$ cat src/rtl/alu_functional_unit_if.sv
// alu_functional_unit_if: issue and writeback bus between RS, one ALU pipe and the writeback arbiter
interface alu_functional_unit_if #(parameter int TAG_W = 6);
  logic             issue_valid;
  logic             issue_is_LS;
  logic             issue_alusrc;
  logic [3:0]       issue_alu_type;
  logic [TAG_W-1:0] issue_rd_tag;
  logic [TAG_W-1:0] issue_rob_num;
  logic [31:0]      issue_rs1_val;
  logic [31:0]      issue_rs2_val;
  logic [31:0]      issue_imm;
  logic             wb_grant;
  logic             fu_ready;
  logic             wb_valid;
  logic [TAG_W-1:0] wb_tag;
  logic [31:0]      wb_val;
  logic [TAG_W-1:0] wb_rob_num;
  logic             wb_is_LS;
  logic [31:0]      wb_store_data;
  logic             protocol_err;
  modport master (
    output issue_valid, issue_is_LS, issue_alusrc, issue_alu_type, issue_rd_tag, issue_rob_num,
           issue_rs1_val, issue_rs2_val, issue_imm, wb_grant,
    input  fu_ready, wb_valid, wb_tag, wb_val, wb_rob_num, wb_is_LS, wb_store_data, protocol_err
  );
  modport slave (
    input  issue_valid, issue_is_LS, issue_alusrc, issue_alu_type, issue_rd_tag, issue_rob_num,
           issue_rs1_val, issue_rs2_val, issue_imm, wb_grant,
    output fu_ready, wb_valid, wb_tag, wb_val, wb_rob_num, wb_is_LS, wb_store_data, protocol_err
  );
endinterface

$ cat src/rtl/alu_functional_unit.sv
// alu_functional_unit: one RS execution pipe (ALU / multi-cycle MUL / LS address), holds result until wb grant; ALU_FU_READY_BYPASS_EN lets a grant cycle accept the next issue
module alu_functional_unit #(
  parameter int MUL_LATENCY = 4,
  parameter int TAG_W = 6
) (
  input logic clk,
  input logic reset,
  alu_functional_unit_if.slave bus
);
  typedef enum logic [1:0] {IDLE, BUSY, WAIT_WB} state_t;
  state_t state, state_nx;
  logic [3:0] cnt;
  logic [31:0] a_q, b_q, b, res;
  logic ready, accept, is_mul, mul_done, grant_done;
  logic valid_q, is_ls_q, err_q;
  logic [TAG_W-1:0] tag_q, rob_q;
  logic [31:0] val_q, store_q;
  assign b = bus.issue_alusrc ? bus.issue_imm : bus.issue_rs2_val;
  assign is_mul = !bus.issue_is_LS && bus.issue_alu_type == 4'd12;
  assign mul_done = state == BUSY && cnt == 4'd0;
  assign grant_done = state == WAIT_WB && bus.wb_grant;
  assign accept = bus.issue_valid && ready;
`ifdef ALU_FU_READY_BYPASS_EN
  assign ready = state == IDLE || grant_done;
`else
  assign ready = state == IDLE;
`endif
  assign bus.fu_ready = ready;
  assign bus.wb_valid = valid_q;
  assign bus.wb_tag = tag_q;
  assign bus.wb_val = val_q;
  assign bus.wb_rob_num = rob_q;
  assign bus.wb_is_LS = is_ls_q;
  assign bus.wb_store_data = store_q;
  assign bus.protocol_err = err_q;
  // single-cycle result: LS address or ALU op on A and the selected B
  always_comb begin
    res = 32'd0;
    if (bus.issue_is_LS) res = bus.issue_rs1_val + bus.issue_imm;
    else
      case (bus.issue_alu_type)
        4'd1:  res = bus.issue_rs1_val + b;
        4'd2:  res = bus.issue_rs1_val - b;
        4'd3:  res = bus.issue_rs1_val & b;
        4'd4:  res = bus.issue_rs1_val | b;
        4'd5:  res = bus.issue_rs1_val ^ b;
        4'd6:  res = bus.issue_rs1_val << b[4:0];
        4'd7:  res = bus.issue_rs1_val >> b[4:0];
        4'd8:  res = $unsigned($signed(bus.issue_rs1_val) >>> b[4:0]);
        4'd9:  res = {31'd0, $signed(bus.issue_rs1_val) < $signed(b)};
        4'd10: res = {31'd0, bus.issue_rs1_val < b};
        4'd11: res = b;
        default: res = 32'd0;
      endcase
  end
  // state register
  always_ff @(posedge clk or negedge reset)
    if (!reset) state <= IDLE;
    else state <= state_nx;
  // next state: a new issue wins, then MUL completion, then grant release
  always_comb begin
    state_nx = state;
    state_nx = accept ? (is_mul ? BUSY : WAIT_WB) : mul_done ? WAIT_WB : grant_done ? IDLE : state;
  end
  // result/tag capture, MUL countdown, grant clearing and sticky protocol error
  always_ff @(posedge clk or negedge reset)
    if (!reset) begin
      cnt <= 4'd0;
      a_q <= 32'd0;
      b_q <= 32'd0;
      valid_q <= 1'b0;
      is_ls_q <= 1'b0;
      err_q <= 1'b0;
      tag_q <= '0;
      rob_q <= '0;
      val_q <= 32'd0;
      store_q <= 32'd0;
    end else begin
      if (bus.issue_valid && !ready) err_q <= 1'b1;
      if (accept) begin
        tag_q <= bus.issue_rd_tag;
        rob_q <= bus.issue_rob_num;
        is_ls_q <= bus.issue_is_LS;
        store_q <= bus.issue_is_LS ? bus.issue_rs2_val : 32'd0;
        val_q <= is_mul ? 32'd0 : res;
        valid_q <= !is_mul;
        a_q <= bus.issue_rs1_val;
        b_q <= b;
        cnt <= 4'(MUL_LATENCY - 1);
      end else if (mul_done) begin
        val_q <= a_q * b_q;
        valid_q <= 1'b1;
      end else if (grant_done) begin
        valid_q <= 1'b0;
        tag_q <= '0;
        rob_q <= '0;
        is_ls_q <= 1'b0;
        val_q <= 32'd0;
        store_q <= 32'd0;
      end else if (state == BUSY) cnt <= cnt - 4'd1;
    end
endmodule
$ cat src/flat_wrapper.sv
// flat-port wrapper written by rule: the top's interface ports become plain ports
module alu_functional_unit_flat 
#(
  parameter int MUL_LATENCY = 4,
  parameter int TAG_W = 6
)
  (clk, reset, bus_issue_valid, bus_issue_is_LS, bus_issue_alusrc, bus_issue_alu_type, bus_issue_rd_tag, bus_issue_rob_num, bus_issue_rs1_val, bus_issue_rs2_val, bus_issue_imm, bus_wb_grant, bus_fu_ready, bus_wb_valid, bus_wb_tag, bus_wb_val, bus_wb_rob_num, bus_wb_is_LS, bus_wb_store_data, bus_protocol_err);
  alu_functional_unit_if #(.TAG_W(TAG_W)) bus_i ();
  input logic clk;
  input logic reset;
  input wire logic [$bits(bus_i.issue_valid)-1:0] bus_issue_valid;
  input wire logic [$bits(bus_i.issue_is_LS)-1:0] bus_issue_is_LS;
  input wire logic [$bits(bus_i.issue_alusrc)-1:0] bus_issue_alusrc;
  input wire logic [$bits(bus_i.issue_alu_type)-1:0] bus_issue_alu_type;
  input wire logic [$bits(bus_i.issue_rd_tag)-1:0] bus_issue_rd_tag;
  input wire logic [$bits(bus_i.issue_rob_num)-1:0] bus_issue_rob_num;
  input wire logic [$bits(bus_i.issue_rs1_val)-1:0] bus_issue_rs1_val;
  input wire logic [$bits(bus_i.issue_rs2_val)-1:0] bus_issue_rs2_val;
  input wire logic [$bits(bus_i.issue_imm)-1:0] bus_issue_imm;
  input wire logic [$bits(bus_i.wb_grant)-1:0] bus_wb_grant;
  output wire logic [$bits(bus_i.fu_ready)-1:0] bus_fu_ready;
  output wire logic [$bits(bus_i.wb_valid)-1:0] bus_wb_valid;
  output wire logic [$bits(bus_i.wb_tag)-1:0] bus_wb_tag;
  output wire logic [$bits(bus_i.wb_val)-1:0] bus_wb_val;
  output wire logic [$bits(bus_i.wb_rob_num)-1:0] bus_wb_rob_num;
  output wire logic [$bits(bus_i.wb_is_LS)-1:0] bus_wb_is_LS;
  output wire logic [$bits(bus_i.wb_store_data)-1:0] bus_wb_store_data;
  output wire logic [$bits(bus_i.protocol_err)-1:0] bus_protocol_err;
  assign bus_i.issue_valid = bus_issue_valid;
  assign bus_i.issue_is_LS = bus_issue_is_LS;
  assign bus_i.issue_alusrc = bus_issue_alusrc;
  assign bus_i.issue_alu_type = bus_issue_alu_type;
  assign bus_i.issue_rd_tag = bus_issue_rd_tag;
  assign bus_i.issue_rob_num = bus_issue_rob_num;
  assign bus_i.issue_rs1_val = bus_issue_rs1_val;
  assign bus_i.issue_rs2_val = bus_issue_rs2_val;
  assign bus_i.issue_imm = bus_issue_imm;
  assign bus_i.wb_grant = bus_wb_grant;
  assign bus_fu_ready = bus_i.fu_ready;
  assign bus_wb_valid = bus_i.wb_valid;
  assign bus_wb_tag = bus_i.wb_tag;
  assign bus_wb_val = bus_i.wb_val;
  assign bus_wb_rob_num = bus_i.wb_rob_num;
  assign bus_wb_is_LS = bus_i.wb_is_LS;
  assign bus_wb_store_data = bus_i.wb_store_data;
  assign bus_protocol_err = bus_i.protocol_err;
  alu_functional_unit #(.MUL_LATENCY(MUL_LATENCY), .TAG_W(TAG_W)) u_core (.clk(clk), .reset(reset), .bus(bus_i));
endmodule
$ cat config.mk
export PLATFORM = ihp-sg13g2
export DESIGN_NAME = alu_functional_unit_flat
export DESIGN_NICKNAME = d
export VERILOG_FILES = /design/src/rtl/alu_functional_unit_if.sv /design/src/rtl/alu_functional_unit.sv /design/src/flat_wrapper.sv
export SDC_FILE = /design/constraint.sdc
export NUM_CORES = 2
export LEC_CHECK = 0
export BUFFER_PORTS_ARGS = -buffer_cell sg13g2_buf_2
export CORE_MARGIN = 20
export CORE_UTILIZATION = 55
export DETAILED_ROUTE_END_ITERATION = 12
export GPL_TIMING_DRIVEN = 0
export MAX_ROUTING_LAYER = Metal4
export PLACE_DENSITY = 0.72
export SKIP_LAST_GASP = 1
export SLEW_MARGIN = 20
export SYNTH_ARGS = -nofsm -noshare
export SYNTH_HDL_FRONTEND = slang
export SYNTH_SLANG_ARGS = --single-unit
$ cat constraint.sdc
create_clock -name clk -period 6.2 [get_ports clk]
set_input_delay 0.31 -clock clk [delete_from_list [all_inputs] [get_ports clk]]
set_output_delay 0.31 -clock clk [all_outputs]
set_load 0.1 [all_outputs]
==> impl_metrics.toml <==
[synth]
yosys.area_share.simple = 0.283
synthTopCellsByCount = "nand2_1, xnor2_1, o21ai_1, nor2_1, buf_1"
synth.distinct_cells = 37
synth_nets = 5979
yosysTopAreaCell = "xnor2_1"
synthDominantCellAreaShare = 0.181
yosysMostFrequentCell = "nand2_1"
synth_xor_area_frac = 0.231
synth_compound_gate_area_share = 0.220
synth.area.mux_share = 0.0446
synth_area_sq_um = 65800
synth_comb_area_leader = "simple AND/OR/NAND/NOR gates"
synth_cells = 5861
ys.flop_type = "dfrbpq_1"
ys_top_cells_by_area = "xnor2_1, dfrbpq_1, nand2_1"
synth-seq-area-share = 0.110
ys_seq_elements = 148
ys_warn_count = 1
post_synth.cell_area_avg_sq_um = 11.2

[route]
drtIter0Drc = 5373
drtPass1Iterations = 10
vias = 45600
wl_metal2_um = 90900
totalWireLength_um = 231000
wl_metal4_um = 40800
routedWlPerCell_um = 36.0
drcViolationCount = 0
routed_via_density = 7.11
wl_metal3_um = 99300
antenna_left = 0

[floorplanning]
fp-row-count = 90
die-area_sq_um = 149000
die_x_um = 386
initial_core_util = 0.560
coreArea_sq_um = 118000
io_pins = 198
tap_cells = 0
chipHeight_um = 386

[sta]
tns_ns = 0
slew-limit-headroom = 0.750
fin_crit_sh = 0.955
setup_viol = 0
fmax_ghz = 0.169
fin_crit_ns = 5.92
tightest_slew_ns = 0.627
hold_viol_final = 0
drv_fanout = 1
finClkSkew_ns = 0.0192
slew_violations = 0

[status]
violations = "max-fanout violations"
status = "finished, violations left"

[min_path]
min_delay_path_depth = 3
hold_class = "input port to register"
min_from = "bus_issue_rd_tag[2]"
hold_end = "u_core.bus.wb_tag[2]"

[power]
report.power.total_w = 0.00367
p_leak_nw = 3190
peakVddDrop_v = 0.00324
power.density_nw_per_um2 = 50.9

[worst_setup_path]
crit_buf_inv = 19
cp_top_family = "buffers and inverters"
cpPeakStageDelay_ns = 0.35
r2r_cells = 39
cp-startpoint = "bus_issue_alusrc"
r2r_end = "u_core.bus.wb_val[31]"
r2r_slack_ns = 0.28
worstPathMaxFanout = 8
crit_required_ns = 6.36
reg2reg_from = "u_core.a_q[1]"
cp_slowest_cell = "buf_1"
critPathMostFrequentCell = "buf_1"
critPathKind = "input port to register"
start_kind = "input port"
cp.arrival_ns = 6.08
cp-end-kind = "register"

[placed_design]
dp_hpwl_um = 194000
routabilityCongestion = 0.869
portBuffers = 133

[global_route]
grt_pass1_wl_um = 327000
grt_util_metal3 = 0.305
grt_pass1_vias = 41000
grt_start_max_net_pins = 17
grt.busiest_layer = "Metal2"
antenna_found_initial = 0
grtUsageTotal = 0.270
grt_overflow_total = 0
use_metal2 = 0.449
grtUsagemetal4 = 0.0469

[clock_network]
cts_max_level = 5
cts_tree = "built"
cts_buffers = 49
clock_latency_ns = 0.31
cts_max_path_buffers = 3
cts-hold-fix-buffers = 0
clkTransAtPathRegs_ns = 0.02
cts_sinks = 148
clockRootBuffer = "buf_16"

[final_layout]
nets = 6527
antenna_cells = 0
utilization = 0.613
fillCellCount = 6881
drive_gt1_frac = 0.0640
area.growth.synth_to_final_pct = 9.49

[flow_run]
maxCapViolations = 0
[sequential cells by signal, summed over array words and instances (netlist names)]
register / count
u_core.bus.wb_rob_num: 6
u_core.state: 1
u_core.bus.wb_store_data: 32
u_core.bus.wb_valid: 1
u_core.b_q: 32
u_core.cnt: 4
u_core.a_q: 32
u_core.bus.wb_tag: 6
u_core.bus.wb_val: 32
u_core.bus.wb_is_LS: 1
u_core.bus.protocol_err: 1
[logic make-up (layout without fill, tap and decap cells)]
group | Yosys count | after routing
buffers and inverters | 815 | 1373
AND/OR/NAND/NOR | 2257 | 2257
AO/OA/AOI/OAI | 1442 | 1442
flip-flops | 148 | 148
multiplexers | 153 | 153
XOR/XNOR | 1046 | 1046
[what timing repair did]
action | in CTS | in global routing
setup buffers | 3 | 5
pin swaps | 3 | 6
gates resized for setup | 4 | 25
endpoints found under the setup margin | 5 | 5
[through the flow]
step | worst slack, ns | std cells | instance area (sq um) | hold WS, ns
2_1_floorplan | 2.10 | 5861 | 65800 | 0.263
3_3_place_gp | 0.676 | 5994 | 67000 | 0.273
3_5_place_dp | -0.282 | 6350 | 69600 | 0.277
6_report | 0.278 | 6419 | 72100 | 0.182
4_1_cts | 0.0621 | 6414 | 71900 | 0.0679
5_1_grt | -0.00839 | 6419 | 72100 | 0.0919
[worst register-to-register path, delay by kind of cell (launching register included)]
kind            cells  stage delay [ns]
buf+inv            17             2.75
simple gates        7             1.11
xor+xnor            5             0.75
compound gates      8             0.71
mux                 2             0.33
flops               1             0.18
[layer usage]
layer | share of wire | vias up
Metal2 | 0.39 | 20900
Metal3 | 0.43 | 4049
Metal4 | 0.18 | 0
Metal5 | 0 | -
Metal1 | - | 20700
[cells in the final DEF, fill, tap and decap left out, types with 111 or more instances in the layout]
master and instances:
buf_2 219, inv_1 194, nand2b_1 111, a21o_1 141, xor2_1 224, nand2_1 920, o21ai_1 637, buf_1 791
or2_1 128, dfrbpq_1 148, a22oi_1 192, mux2_1 145, a21oi_1 376, and2_1 154, xnor2_1 822, nor2_1 462
[worst max-delay path by stage]
stage,to,cells past startpoint
finish,u_core.bus.wb_val[12],30
global placement,u_core.bus.wb_val[31],33
global route,u_core.bus.wb_val[31],41
floorplan,u_core.bus.wb_val[31],34
CTS,u_core.bus.wb_val[31],40
detailed placement,u_core.bus.wb_val[31],38
[cell type report]
type,count,area (sq um),area share
repair buffers,497,3940,0.0547
clock buffers,49,2220,0.0308
plain buffers,632,6400,0.0887
inverters,183,998,0.0138
clock inverters,12,65.3,0.000906
multi-input cells,4898,51200,0.710
flip-flops and latches,148,7250,0.101
[where the power goes]
part	switching (W)	internal (W)	total (W)
Combinational	0.000517	0.000281	0.000798
Sequential	0.0000000969	0.00127	0.00127
Clock	0.000450	0.00115	0.00160
(Power assumes the default switching activity.)
